`src/rtl/vga_sincronismo_pkg.sv`:
```
// Shared VGA timing constants, board-cell geometry and small decode helpers
// used by the raster generator and the drawing blocks downstream of it.
package pacote_vga;

  localparam int COORD_W = 10;

  localparam int DIV_PIXEL_PAD = 2;
  localparam int H_ATIVO_PAD   = 640;
  localparam int H_FP_PAD      = 16;
  localparam int H_SYNC_PAD    = 96;
  localparam int H_BP_PAD      = 48;
  localparam int V_ATIVO_PAD   = 480;
  localparam int V_FP_PAD      = 10;
  localparam int V_SYNC_PAD    = 2;
  localparam int V_BP_PAD      = 33;

  localparam int H_TOTAL = H_ATIVO_PAD + H_FP_PAD + H_SYNC_PAD + H_BP_PAD;
  localparam int V_TOTAL = V_ATIVO_PAD + V_FP_PAD + V_SYNC_PAD + V_BP_PAD;

  localparam int CELULA_L = 54;
  localparam int CELULA_A = 49;

  localparam logic [COORD_W-1:0] ORIGEM_X [10] = '{
    10'd50,  10'd104, 10'd158, 10'd212, 10'd266,
    10'd320, 10'd374, 10'd428, 10'd482, 10'd536
  };
  localparam logic [COORD_W-1:0] ORIGEM_Y [9] = '{
    10'd15,  10'd64,  10'd113, 10'd162, 10'd211,
    10'd260, 10'd309, 10'd358, 10'd407
  };

  typedef struct packed {
    logic area;
    logic hsync;
    logic vsync;
  } sinc_t;

  function automatic logic em_faixa(input logic [COORD_W-1:0] v,
                                    input logic [COORD_W-1:0] lo,
                                    input logic [COORD_W-1:0] hi);
    return (v >= lo) && (v <= hi);
  endfunction

endpackage

```
`src/rtl/vga_sincronismo_if.sv`:
```
// Raster bundle seen by the drawing blocks and the monitor sync pins.
interface vga_sincronismo_if;
  import pacote_vga::*;

  logic               pix_en;
  logic [COORD_W-1:0] coluna;
  logic [COORD_W-1:0] linha;
  logic               areaAtiva;
  logic               hsync;
  logic               vsync;
  logic               fim_quadro;

  modport master (
    output pix_en, coluna, linha, areaAtiva, hsync, vsync, fim_quadro
  );

  modport slave (
    input pix_en, coluna, linha, areaAtiva, hsync, vsync, fim_quadro
  );

endinterface

```
`src/rtl/vga_sincronismo_contador.sv`:
```
// Modulo-N counter with enable; o_wrap flags the enabled step from N-1 to 0.
module vga_contador #(
  parameter int N = 2,
  parameter int W = 10
) (
  input  logic         clk,
  input  logic         rst,
  input  logic         i_en,
  output logic [W-1:0] o_count,
  output logic         o_wrap
);

  localparam logic [W-1:0] ULT = W'(N - 1);
  localparam logic [W-1:0] UM  = W'(1);

  logic [W-1:0] r_count;
  logic [W-1:0] w_prox;
  logic         w_wrap;

  // next count and terminal-count detection
  always_comb begin
    w_prox = r_count;
    w_wrap = 1'b0;
    if (i_en) begin
      if (r_count == ULT) begin
        w_prox = {W{1'b0}};
        w_wrap = 1'b1;
      end else begin
        w_prox = r_count + UM;
        w_wrap = 1'b0;
      end
    end else begin
      w_prox = r_count;
      w_wrap = 1'b0;
    end
  end

  // count register
  always_ff @(posedge clk) begin
    if (rst) begin
      r_count <= {W{1'b0}};
    end else begin
      r_count <= w_prox;
    end
  end

  assign o_count = r_count;
  assign o_wrap  = w_wrap;

endmodule

```
`src/rtl/vga_sincronismo.sv`:
```
// VGA raster timing generator: pixel-rate divider, column/line counters and
// sync/active-area flags registered so they describe the current pixel.
module vga_sincronismo
  import pacote_vga::*;
#(
  parameter int DIV_PIXEL = DIV_PIXEL_PAD,
  parameter int H_ATIVO   = H_ATIVO_PAD,
  parameter int H_FP      = H_FP_PAD,
  parameter int H_SYNC    = H_SYNC_PAD,
  parameter int H_BP      = H_BP_PAD,
  parameter int V_ATIVO   = V_ATIVO_PAD,
  parameter int V_FP      = V_FP_PAD,
  parameter int V_SYNC    = V_SYNC_PAD,
  parameter int V_BP      = V_BP_PAD
) (
  input  logic clk,
  input  logic rst,
  vga_sincronismo_if.master vga
);

  localparam int H_TOT = H_ATIVO + H_FP + H_SYNC + H_BP;
  localparam int V_TOT = V_ATIVO + V_FP + V_SYNC + V_BP;
  localparam int DIV_W = 3;

  localparam logic [DIV_W-1:0]   DIV_ULT = DIV_W'(DIV_PIXEL - 1);
  localparam logic [DIV_W-1:0]   DIV_UM  = DIV_W'(1);
  localparam logic [COORD_W-1:0] C_UM    = COORD_W'(1);
  localparam logic [COORD_W-1:0] H_VIS   = COORD_W'(H_ATIVO);
  localparam logic [COORD_W-1:0] HS_INI  = COORD_W'(H_ATIVO + H_FP);
  localparam logic [COORD_W-1:0] HS_FIM  = COORD_W'(H_ATIVO + H_FP + H_SYNC - 1);
  localparam logic [COORD_W-1:0] V_VIS   = COORD_W'(V_ATIVO);
  localparam logic [COORD_W-1:0] VS_INI  = COORD_W'(V_ATIVO + V_FP);
  localparam logic [COORD_W-1:0] VS_FIM  = COORD_W'(V_ATIVO + V_FP + V_SYNC - 1);

  logic [DIV_W-1:0]   w_div;
  logic               w_div_wrap;
  logic [COORD_W-1:0] w_col;
  logic               w_h_wrap;
  logic [COORD_W-1:0] w_lin;
  logic               w_v_wrap;

  logic [COORD_W-1:0] w_col_prox;
  logic [COORD_W-1:0] w_lin_prox;
  logic               w_pix_prox;
  sinc_t              w_sinc_prox;

  logic r_pix_en;
  logic r_fim;
  logic r_area;
  logic r_hsync;
  logic r_vsync;

  vga_contador #(.N(DIV_PIXEL), .W(DIV_W)) u_div (
    .clk    (clk),
    .rst    (rst),
    .i_en   (1'b1),
    .o_count(w_div),
    .o_wrap (w_div_wrap)
  );

  vga_contador #(.N(H_TOT), .W(COORD_W)) u_horiz (
    .clk    (clk),
    .rst    (rst),
    .i_en   (r_pix_en),
    .o_count(w_col),
    .o_wrap (w_h_wrap)
  );

  vga_contador #(.N(V_TOT), .W(COORD_W)) u_vert (
    .clk    (clk),
    .rst    (rst),
    .i_en   (w_h_wrap),
    .o_count(w_lin),
    .o_wrap (w_v_wrap)
  );

  // Coordinates after the pending tick; only consumed while r_pix_en is high,
  // so the registered flags always line up with the counters they follow.
  always_comb begin
    w_col_prox = w_col;
    w_lin_prox = w_lin;
    w_pix_prox = 1'b0;
    if (w_h_wrap) begin
      w_col_prox = {COORD_W{1'b0}};
      if (w_v_wrap) begin
        w_lin_prox = {COORD_W{1'b0}};
      end else begin
        w_lin_prox = w_lin + C_UM;
      end
    end else begin
      w_col_prox = w_col + C_UM;
      w_lin_prox = w_lin;
    end
    if (w_div_wrap) begin
      w_pix_prox = (DIV_ULT == {DIV_W{1'b0}});
    end else begin
      w_pix_prox = ((w_div + DIV_UM) == DIV_ULT);
    end
    w_sinc_prox.area  = (w_col_prox < H_VIS) && (w_lin_prox < V_VIS);
    w_sinc_prox.hsync = !em_faixa(w_col_prox, HS_INI, HS_FIM);
    w_sinc_prox.vsync = !em_faixa(w_lin_prox, VS_INI, VS_FIM);
  end

  // pixel strobe, frame pulse and per-pixel flags
  always_ff @(posedge clk) begin
    if (rst) begin
      r_pix_en <= 1'b0;
      r_fim    <= 1'b0;
      r_area   <= 1'b0;
      r_hsync  <= 1'b1;
      r_vsync  <= 1'b1;
    end else begin
      r_pix_en <= w_pix_prox;
      r_fim    <= w_v_wrap;
      if (r_pix_en) begin
        r_area  <= w_sinc_prox.area;
        r_hsync <= w_sinc_prox.hsync;
        r_vsync <= w_sinc_prox.vsync;
      end else begin
        r_area  <= r_area;
        r_hsync <= r_hsync;
        r_vsync <= r_vsync;
      end
    end
  end

  assign vga.pix_en     = r_pix_en;
  assign vga.coluna     = w_col;
  assign vga.linha      = w_lin;
  assign vga.areaAtiva  = r_area;
  assign vga.hsync      = r_hsync;
  assign vga.vsync      = r_vsync;
  assign vga.fim_quadro = r_fim;

endmodule

```
`src/flat_wrapper.sv`:
```
// flat-port wrapper written by rule: the top's interface ports become plain ports
module vga_sincronismo_flat import pacote_vga::*;
#(
  parameter int DIV_PIXEL = DIV_PIXEL_PAD,
  parameter int H_ATIVO   = H_ATIVO_PAD,
  parameter int H_FP      = H_FP_PAD,
  parameter int H_SYNC    = H_SYNC_PAD,
  parameter int H_BP      = H_BP_PAD,
  parameter int V_ATIVO   = V_ATIVO_PAD,
  parameter int V_FP      = V_FP_PAD,
  parameter int V_SYNC    = V_SYNC_PAD,
  parameter int V_BP      = V_BP_PAD
)
  (clk, rst, vga_pix_en, vga_coluna, vga_linha, vga_areaAtiva, vga_hsync, vga_vsync, vga_fim_quadro);
  vga_sincronismo_if vga_i ();
  input  logic clk;
  input  logic rst;
  output wire logic [$bits(vga_i.pix_en)-1:0] vga_pix_en;
  output wire logic [$bits(vga_i.coluna)-1:0] vga_coluna;
  output wire logic [$bits(vga_i.linha)-1:0] vga_linha;
  output wire logic [$bits(vga_i.areaAtiva)-1:0] vga_areaAtiva;
  output wire logic [$bits(vga_i.hsync)-1:0] vga_hsync;
  output wire logic [$bits(vga_i.vsync)-1:0] vga_vsync;
  output wire logic [$bits(vga_i.fim_quadro)-1:0] vga_fim_quadro;
  assign vga_pix_en = vga_i.pix_en;
  assign vga_coluna = vga_i.coluna;
  assign vga_linha = vga_i.linha;
  assign vga_areaAtiva = vga_i.areaAtiva;
  assign vga_hsync = vga_i.hsync;
  assign vga_vsync = vga_i.vsync;
  assign vga_fim_quadro = vga_i.fim_quadro;
  vga_sincronismo #(.DIV_PIXEL(DIV_PIXEL), .H_ATIVO(H_ATIVO), .H_FP(H_FP), .H_SYNC(H_SYNC), .H_BP(H_BP), .V_ATIVO(V_ATIVO), .V_FP(V_FP), .V_SYNC(V_SYNC), .V_BP(V_BP)) u_core (.clk(clk), .rst(rst), .vga(vga_i));
endmodule
```
`config.mk`:
```
export PLATFORM = asap7
export DESIGN_NAME = vga_sincronismo_flat
export DESIGN_NICKNAME = d
export VERILOG_FILES = /design/src/rtl/vga_sincronismo_pkg.sv /design/src/rtl/vga_sincronismo_if.sv /design/src/rtl/vga_sincronismo_contador.sv /design/src/rtl/vga_sincronismo.sv /design/src/flat_wrapper.sv
export SDC_FILE = /design/constraint.sdc
export NUM_CORES = 1
export LEC_CHECK = 0
export ABC_CLOCK_PERIOD_IN_PS = 966
export BUFFER_PORTS_ARGS = -buffer_cell BUFx2_ASAP7_75t_R
export CAP_MARGIN = 5
export CORE_AREA = 1 1 8.3 8.5
export CORNER = TC
export CTS_CLUSTER_DIAMETER = 25
export CTS_CLUSTER_SIZE = 8
export DETAILED_ROUTE_END_ITERATION = 12
export DIE_AREA = 0 0 9.3 9.5
export PLACE_DENSITY = 0.64
export SLEW_MARGIN = 20
export SYNTH_ARGS = -nofsm -noshare
export SYNTH_HDL_FRONTEND = slang
export SYNTH_HIERARCHICAL = 1
export SYNTH_MINIMUM_KEEP_SIZE = 0
export SYNTH_SLANG_ARGS = --single-unit
```
`constraint.sdc`:
```
# times in ps, capacitances in fF
create_clock -name clk -period 966 [get_ports clk]
set_input_delay 193.2 -clock clk [delete_from_list [all_inputs] [get_ports clk]]
set_output_delay 193.2 -clock clk [all_outputs]
set_load 0.5 [all_outputs]
```
==> results.cfg, run 1 <==
[yosys]
synth_top_cell_by_area = DFFHQNx1
ys_ff_latch = 28
synth_area_um2 = 23.1
synthXorXnorAreaFrac_pct = 8.46
synth_simple_gate_area_share_pct = 30.2
synth_comb_area_leader = simple AND/OR/NAND/NOR gates
avgSynthCellArea_um2 = 0.121
syn_inst = 190
ys_seq_area_share_pct = 35.4
synth_compound_area_share_pct = 15.8
yosys.area_share.adder_pct = 0.569
synth_top_area_share_pct = 35.4
yosysUniqueCellTypes = 34
synth_area_leaders = DFFHQNx1 (35%), INVx1 (7.4%), AND3x1 (5.7%)
ys_warn_count = 36

[route]
routed_wl_um = 404
first_iter_violations = 52
vias = 1673
vias_per_cell = 6.06
ant_nets = 0
post_drt_wl_per_cell_um = 1.46
drc_errors = 0
firstDrtPassIters = 3

[cts]
cts_setup_buffers = 0
clk_latency_ps = 51
cts_resized = 0
cts_hold_buf = 0
numCtsBuffers = 3
numClockSinks = 28
cts_tree = done
htreeDepth = 1
clkSlewWorstSetupHoldPaths_ps = 43
root_buffer = BUFx2
clockBufferDepth = 2

[hold_path]
hold_class = register to register

[placed_design]
io_buffers = 26
dpl_cell_area_um2 = 26.6
dp_hpwl_um = 317
gp_congestion = 0.514

[sta]
tightest_slew_ps = 78.6
setup_tns_ps = 0
hold_violations = 0
final-setup-viol-count = 0
rsz0062_at_grt = false
skew_ps = 4.74
period_minus_slack_ps = 457
fmax_mhz = 2190
fin_crit_sh_pct = 47.3
relSlewSlack_pct = 75.4
slew_violations = 0

[run_status]
outcome = finished, final reports clean

[setup_path]
cp_top_family = simple AND/OR/NAND/NOR gates
cpMostUsedCell = INVx1
path_buf_inv = 3
start_kind = register
endpoint_kind = register
crit_arrival_ps = 493
path_class = register to register
crit_required_ps = 1002
slowest_delay_ps = 66
path_max_fanout = 9
critical-path-slowest-cell = DFFHQNx1
path_cells = INVx1 > INVx1 > OR5x1 > OR2x4 > INVx1 > AND4x1 > AND3x1 > AND2x2 > NAND2x1 > OA211x2 > OA211x2 > AOI22x1

[final_layout]
n_fill_cell = 317
design_area_um2 = 26.8
drive_above_1_share_pct = 34.7
antenna_cells = 0
utilization_pct = 50.8
nets = 226
area_delta_synth_final_pct = 16.1

[floorplanning]
core-area_um2 = 52.8
fp-row-count = 27
die-area_um2 = 88.4
die_w_um = 9.30
boundaryPins = 27
start_util_pct = 43.8
die_y_um = 9.50

[grt]
gr-usage-m2_pct = 14.0
grt_max_degree = 15
grt_use_m3_pct = 10.6
grt_first_pass_wirelength_um = 663
grt_pass1_vias = 1494
m4_usage_pct = 1.70
busiest_layer = M2
grt_usage_pct = 5.77
grt_remaining_overflow = 0

[pwr]
powerDensity_nw_per_um2 = 1980
peakVddDrop_v = 0.000589
p_leak_uw = 0.0256

[run]
drv_cap = 0
==> per-stage QoR <==
step	power (uW)	hold WS (ps)	setup WS [ps]	instances
6_report	52.9	51.4	509	276
5_1_grt	54.5	54.5	490	276
4_1_cts	53.4	51.9	506	276
3_5_place_dp	41.8	52.7	512	273
3_3_place_gp	41.8	52.2	519	273
2_1_floorplan	40.5	50.7	535	194
==> cell families after synthesis <==
| kind of cell | Yosys count |
|---|---|
| adder cells (fa/ha/maj) | 1 |
| buffers and inverters | 45 |
| AND/OR/NAND/NOR | 73 |
| XOR/XNOR | 12 |
| other | 1 |
| flip-flops | 28 |
| AO/OA/AOI/OAI | 30 |
==> state kept, by name (all words and copies together) (netlist names) <==
name / flops
u_core/vga.pix_en: 1
u_core/vga.hsync: 1
u_core/vga.areaAtiva: 1
u_core/vga.fim_quadro: 1
u_core/u_horiz/o_count: 10
u_core/u_div/o_count: 3
u_core/vga.vsync: 1
u_core/u_vert/o_count: 10
==> path summary, 6_finish.rpt <==
check	start	end	slack, ps	depth (start not counted)
setup / recovery	u_core/vga.pix_en	u_core/vga.vsync	509	12
hold / removal	u_core/vga.vsync	u_core/vga.vsync	51	1
setup reg to reg	u_core/vga.pix_en	u_core/vga.vsync	509	12
hold reg to reg	u_core/vga.vsync	u_core/vga.vsync	51	1
==> placed cells by master (no fill, tap or decap), drive strengths merged, types with 3 or more instances in the layout <==
master   n
OR2      4
AND3    19
NAND2    3
TIEHI    5
AND4    10
INV     44
NOR2     3
OR5      7
OA211    3
AOI21    6
XNOR2    9
XOR2     3
OR3      9
AND2    13
AO21     6
DFFHQN  28
OAI21    7
OR4      4
BUF     29
==> worst reg2reg max path, delay by kind of cell, from the launching register on <==
kind | cells | stage delay, ps
flip-flops | 1 | 66
AND/OR/NAND/NOR | 6 | 199
AO/OA/AOI/OAI | 3 | 93
buffers and inverters | 3 | 85
==> report_power, final <==
group / total [uW] / switching, uW / internal [uW] / leakage (uW)
sequential: 35.6 / 0.677 / 34.9 / 0.00614
combinational: 4.60 / 2.46 / 2.12 / 0.0193
clock: 12.7 / 9.44 / 3.27 / 0.000205
total: 52.9 / 12.6 / 40.3 / 0.0256
==> metal layers <==
layer	part of all wire, %	wire length [um]
M4	6.4	26
M6	0	0
M2	44	177
M3	45	183
M5	4.0	16
M7	0	0
==> cell type report <==
class                      instances  area (um2)  area share (%)
inverter                          44        2.03            7.56
tie                                5       0.219           0.816
tap                               54        1.57            5.88
clock buffer                       3       0.219           0.816
sequential                        28        8.16            30.5
multi-input combinational        116        12.7            47.4
timing repair buffer              26        1.90            7.07
==> Yosys cell counts (all sizes together) <==
master / number
AO32: 1
OR2: 4
OA211: 3
XOR2: 3
AND3: 19
MAJ: 1
AND2: 13
NOR2: 3
OR3: 9
OR5: 7
AO31: 2
AO21: 6
TIEHI: 1
BUF: 1
AOI22: 2
DFFHQN: 28
AOI211: 1
OA21: 2
INV: 44
AND5: 1
OR4: 4
OAI21: 7
AOI21: 6
AND4: 10
XNOR2: 9
NAND2: 3
Power figures use the tool's default switching activity.
==> inputs of run 2 (changes only) <==
--- a/config.mk
+++ b/config.mk
@@ -5,16 +5,17 @@
 export SDC_FILE = /design/constraint.sdc
 export NUM_CORES = 1
 export LEC_CHECK = 0
-export ABC_CLOCK_PERIOD_IN_PS = 966
+export ABC_AREA = 1
+export ABC_CLOCK_PERIOD_IN_PS = 380
 export BUFFER_PORTS_ARGS = -buffer_cell BUFx2_ASAP7_75t_R
 export CAP_MARGIN = 5
-export CORE_AREA = 1 1 8.3 8.5
+export CORE_AREA = 1 1 9.3 9.5
 export CORNER = TC
 export CTS_CLUSTER_DIAMETER = 25
 export CTS_CLUSTER_SIZE = 8
 export DETAILED_ROUTE_END_ITERATION = 12
-export DIE_AREA = 0 0 9.3 9.5
-export PLACE_DENSITY = 0.64
+export DIE_AREA = 0 0 10.3 10.5
+export PLACE_DENSITY = 0.65
 export SLEW_MARGIN = 20
 export SYNTH_ARGS = -nofsm -noshare
 export SYNTH_HDL_FRONTEND = slang
==> constraint.sdc (replaced) <==
# times in ps, capacitances in fF
create_clock -name clk -period 380 [get_ports clk]
set_input_delay 76 -clock clk [delete_from_list [all_inputs] [get_ports clk]]
set_output_delay 76 -clock clk [all_outputs]
set_load 0.5 [all_outputs]
==> run 2 against run 1 <==
First-iteration DRC count shrank 37%. Critical endpoint is now u_core/vga.areaAtiva. Cell count rose by 25%. Clock power grew to 2.6 times the previous value.
==> results.cfg, run 2 <==
[run_status]
outcome = finished, final reports clean

[route]
post_drt_wl_per_cell_um = 1.36
routed_wl_um = 472
vias_per_cell = 5.63
drc_errors = 0
firstDrtPassIters = 2
ant_nets = 0
first_iter_violations = 33
vias = 1949

[grt]
grt_max_degree = 15
grt_first_pass_wirelength_um = 832
grt_remaining_overflow = 0
grt_usage_pct = 5.75
grt_pass1_vias = 1941

[setup_path]
critical-path-slowest-cell = DFFHQNx1
slowest_delay_ps = 68
crit_arrival_ps = 396
endpoint_kind = register
start_kind = register
crit_required_ps = 416
path_cells = INVx3 > INVx8 > NOR2x1 > AND3x1 > AND3x4 > AND2x4 > NAND2x1 > NOR2x1 > AND2x2 > NAND2x2 > NAND3x1 > AOI21x1 > NAND2x1 > OAI21x1 > NOR2x1 > NAND2x1 > AOI21x1
path_class = register to register
path_max_fanout = 4

[yosys]
yosysUniqueCellTypes = 30
synth_top_cells_by_count = INVx1 (39), DFFHQNx1 (28), NOR2x1 (23), NAND2x1 (22), NOR2x2 (18)
synth_area_leaders = DFFHQNx1 (27%), NOR2x2 (8.8%), NOR2x1 (6.8%)
syn_inst = 250
synth_top_area_share_pct = 27.4
synth_top_cell_by_area = DFFHQNx1
ys_async_sr_fraction_pct = 0
synth_area_um2 = 29.8
ys_seq_area_share_pct = 27.4
yosysMostFrequentCell = INVx1
ys_warn_count = 36
ys_ff_latch = 28
synth_flop_cell = DFFHQNx1
avgSynthCellArea_um2 = 0.119

[pwr]
peakVddDrop_v = 0.00143
power_frac_clock_pct = 23.1
intPower_uw = 105
p_sw_share_pct = 27.3
power_frac_comb_pct = 13.3
p_sw_uw = 39.5
p_leak_uw = 0.0313
pwr-share-seq_pct = 63.6
finalPower_uw = 145
powerDensity_nw_per_um2 = 4210

[placed_design]
dp_hpwl_um = 404
gp_congestion = 0.568
io_buffers = 26

[sta]
setup_tns_ps = 0
final-setup-viol-count = 0
fmax_mhz = 2780
skew_ps = 4.60
period_minus_slack_ps = 359
hold_violations = 0
fin_crit_sh_pct = 94.5
relSlewSlack_pct = 79.2
slew_violations = 0
whs_ps = 53.6
rsz0062_at_grt = false
tightest_slew_ps = 66.7

[floorplanning]
core-area_um2 = 69.2
start_util_pct = 43.1
die_w_um = 10.3
die_y_um = 10.5
boundaryPins = 27
die-area_um2 = 108
fp-row-count = 31

[cts]
root_buffer = BUFx2
clk_latency_ps = 52
htreeDepth = 1
cts_hold_buf = 0
cts_tree = done
clockBufferDepth = 2
cts_resized = 0
clkSlewWorstSetupHoldPaths_ps = 46
numCtsBuffers = 3
cts_setup_buffers = 0
numClockSinks = 28

[final_layout]
area_delta_synth_final_pct = 15.3
antenna_cells = 0
layout_common_cells = INVx1 (39), BUFx2 (29), DFFHQNx1 (28)
final_common_cell = INVx1
drive_above_1_share_pct = 35.9
nets = 288

[hold_path]
hold_class = primary input to register

[run]
drv_cap = 0
run 2: cell count changes after synthesis, sizes merged, moves of 7 or more:
cell,delta
AND4,-9
NAND2,+30
NAND3,+8
NOR2,+38
OAI21,+10
OR5,-7
XNOR2,-8
run 2: final cells by class:
type / count / area, um2
clock buffers: 3 / 0.219
fillers: 399 / 34.8
inverters: 50 / 2.51
multi-input cells: 171 / 19.3
flip-flops and latches: 28 / 8.16
well taps: 62 / 1.81
tie cells: 2 / 0.0875
repair buffers: 30 / 2.25
run 2: cell families after synthesis:
kind of cell / after synthesis / synth area share (%)
AND/OR/NAND/NOR: 127 / 46.9
other: 1 / 0.147
XOR/XNOR: 4 / 2.20
buffers and inverters: 50 / 8.37
AO/OA/AOI/OAI: 40 / 14.9
flip-flops: 28 / 27.4
run 2: final timing paths:
path         depth (start not counted)                       from  slack (ps)                         to
min reg2reg                          1  u_core/u_horiz/o_count[1]          63  u_core/u_horiz/o_count[1]
max reg2reg                         17          u_core/vga.pix_en          21       u_core/vga.areaAtiva
min                                  2                        rst          54       u_core/vga.areaAtiva
max                                 17          u_core/vga.pix_en          21       u_core/vga.areaAtiva
run 2: layer usage:
| layer | part of all wire (%) | routed length [um] | track usage, % | vias to the layer above |
|---|---|---|---|---|
| M1 | - | - | - | 840 |
| M2 | 43 | 202 | 13.1 | 1007 |
| M3 | 48 | 228 | 11.7 | 84 |
| M4 | 5.3 | 25 | 1.07 | 18 |
| M5 | 3.2 | 15 | 1.91 | 0 |
| M6 | 0 | 0 | 0 | 0 |
| M7 | 0 | 0 | 0 | - |
run 2: worst max-delay path, delay by kind of cell, from the launching register on:
family          cells  cell delay (ps)
simple gates       12              203
flops               1               68
compound gates      3               41
buf+inv             2               30
run 2: power groups by stage:
| stage | Combinational (uW) | Sequential, uW | Clock, uW |
|---|---|---|---|
| 3_5_place_dp | 19.4 | 96.1 | 0 |
| 5_1_grt | 20.3 | 92.2 | 37.0 |
| 4_1_cts | 19.4 | 92.0 | 34.4 |
| 6_report | 19.2 | 92.0 | 33.5 |
| 2_1_floorplan | 14.3 | 96.1 | 0 |
| 3_3_place_gp | 19.3 | 96.1 | 0 |
run 2: metrics by stage:
| stage | cells | setup WS (ps) | area (um2) | util, % |
|---|---|---|---|---|
| after global placement | 343 | 33.6 | 34.1 | 49.4 |
| final | 346 | 20.8 | 34.4 | 49.7 |
| after global routing | 346 | 6.47 | 34.4 | 49.7 |
| after floorplan | 251 | 0.760 | 30.1 | - |
| after CTS | 346 | 19.9 | 34.4 | 49.7 |
| after detailed placement | 343 | 27.4 | 34.1 | 49.4 |
==> inputs of run 3 (changes only) <==
--- a/config.mk
+++ b/config.mk
@@ -6,7 +6,7 @@
 export NUM_CORES = 1
 export LEC_CHECK = 0
 export ABC_AREA = 1
-export ABC_CLOCK_PERIOD_IN_PS = 380
+export ABC_CLOCK_PERIOD_IN_PS = 460
 export BUFFER_PORTS_ARGS = -buffer_cell BUFx2_ASAP7_75t_R
 export CAP_MARGIN = 5
 export CORE_AREA = 1 1 9.3 9.5
@@ -15,7 +15,7 @@
 export CTS_CLUSTER_SIZE = 8
 export DETAILED_ROUTE_END_ITERATION = 12
 export DIE_AREA = 0 0 10.3 10.5
-export PLACE_DENSITY = 0.65
+export PLACE_DENSITY = 0.62
 export SLEW_MARGIN = 20
 export SYNTH_ARGS = -nofsm -noshare
 export SYNTH_HDL_FRONTEND = slang
==> constraint.sdc (replaced) <==
# times in ps, capacitances in fF
create_clock -name clk -period 460 [get_ports clk]
set_input_delay 92 -clock clk [delete_from_list [all_inputs] [get_ports clk]]
set_output_delay 92 -clock clk [all_outputs]
set_load 0.5 [all_outputs]
==> run 3 against run 2 <==
First-iteration DRC count increased by 12%. Design area decreased by 1.1%. Cell count decreased by 0.58%. Worst setup slack improved by 42 ps. Critical path depth unchanged. Routed wire length decreased by 0.42%. Non-clock buffer count decreased by 3. Core utilization decreased by 0.57 points. Power decreased by 14%. Via count decreased by 0.62%. Global-route usage about the same. Highest routed layer unchanged.
==> results.cfg, run 3 (synthesis results as in run 2) <==
[route]
vias_per_cell = 5.63
routed_wl_um = 470
vias = 1937
firstDrtPassIters = 3
wl_m3_um = 231
ant_nets = 0
post_drt_wl_per_cell_um = 1.37
wl_m2_um = 204
route.m4.wl_um = 23
first_iter_violations = 37
drc_errors = 0

[final_layout]
nets = 285
layout_common_cells = INVx1 (39), BUFx2 (29), DFFHQNx1 (28)
design_area_um2 = 34.0
utilization_pct = 49.1
multiInputGateArea_um2 = 19.1
layout.area.seq_um2 = 8.16
drive_above_1_share_pct = 34.8
final_common_cell = INVx1
antenna_cells = 0
area_delta_synth_final_pct = 14.0
n_fill_cell = 397

[cts]
cts_tree = done
numClockSinks = 28
cts_setup_buffers = 0
cts_hold_buf = 0
root_buffer = BUFx2
clockBufferDepth = 2
htreeDepth = 1
clkSlewWorstSetupHoldPaths_ps = 49
clk_latency_ps = 53
cts_resized = 0
numCtsBuffers = 3

[floorplanning]
boundaryPins = 27
die_y_um = 10.5
fp-row-count = 31
start_util_pct = 43.1
die-area_um2 = 108
core-area_um2 = 69.2
die_w_um = 10.3

[grt]
grt_remaining_overflow = 0
grt_pass1_vias = 1934
grt_first_pass_wirelength_um = 838
grt_usage_pct = 5.78
grt_max_degree = 16

[placed_design]
io_buffers = 26
gp_congestion = 0.512
pre_cts_ws_ps = 65.2
dp_hpwl_um = 397
dpl_cell_area_um2 = 33.6

[sta]
relSlewSlack_pct = 78.7
fin_crit_sh_pct = 86.4
finalWorstSetupSlack_ps = 62.4
period_minus_slack_ps = 398
skew_ps = 6.22
rsz0062_at_grt = false
fmax_mhz = 2510
final-setup-viol-count = 0
whs_ps = 58.7
setup_tns_ps = 0
hold_violations = 0
slew_violations = 0
tightest_slew_ps = 68.3

[setup_path]
cpMostUsedCell = NAND2x1
endpoint_kind = register
start_kind = register
path_class = register to register
startpoint = u_core/vga.pix_en
slowest_delay_ps = 74
critical-path-slowest-cell = DFFHQNx1
path_cells = INVx2 > INVx8 > NOR2x1 > AND3x1 > AND3x1 > AND2x2 > NAND2x1 > NOR2x1 > AND2x2 > NAND2x1 > NAND3x1 > AOI21x1 > NAND2x1 > OAI21x1 > NOR2x1 > NAND2x1 > AOI21x1
path_max_fanout = 11
crit_required_ps = 502
r2r-start = u_core/vga.pix_en
reg2reg_slack_ps = 62
crit_arrival_ps = 440

[run]
drv_cap = 0

[pwr]
powerDensity_nw_per_um2 = 3650
p_leak_uw = 0.0306
peakVddDrop_v = 0.00102

[hold_path]
hold_class = register to register
hold_start = u_core/vga.pix_en

[run_status]
outcome = finished, final reports clean
## run 3: cell count changes in the layout (fill, tap and decap cells not counted), sizes merged
cell | before | now
BUF | 33 | 31
## run 3: final timing paths
| path | end | depth (start not counted) |
|---|---|---|
| hold reg to reg | u_core/vga.vsync | 1 |
| setup / recovery | u_core/vga.areaAtiva | 17 |
| setup reg to reg | u_core/vga.areaAtiva | 17 |
| hold / removal | u_core/vga.vsync | 1 |
## run 3: final cells by class
class,count,area share [%]
multi-input combinational,171,56.2
sequential,28,24.0
tap,62,5.32
clock buffer,4,0.988
tie,2,0.258
inverter,50,7.34
timing repair buffer,27,5.84
## run 3: layer usage
| metal | vias to the layer above | GRT usage, % | part of all wire (%) |
|---|---|---|---|
| M1 | 836 | - | - |
| M2 | 1032 | 13.4 | 43 |
| M3 | 54 | 11.7 | 49 |
| M4 | 15 | 1.51 | 4.9 |
| M5 | 0 | 1.29 | 2.1 |
| M6 | 0 | 0 | 0 |
| M7 | - | 0 | 0 |
## run 3: worst max-delay path, delay by kind of cell, from the launching register on
family | cells | cell delay, ps
AOI/OAI and AO/OA | 3 | 41
and+or+nand+nor | 12 | 211
buffers and inverters | 2 | 58
DFF | 1 | 74
## run 3: power by group
part           switching (uW)  internal [uW]
Clock                    22.1           10.8
Sequential               2.26           73.9
Combinational            9.41           5.49
## run 3: stage by stage
| stage | instances | total power [uW] |
|---|---|---|
| floorplan | 251 | 91.1 |
| global placement | 340 | 94.5 |
| detailed placement | 340 | 94.6 |
| CTS | 344 | 125 |
| global route | 344 | 128 |
| finish | 344 | 124 |
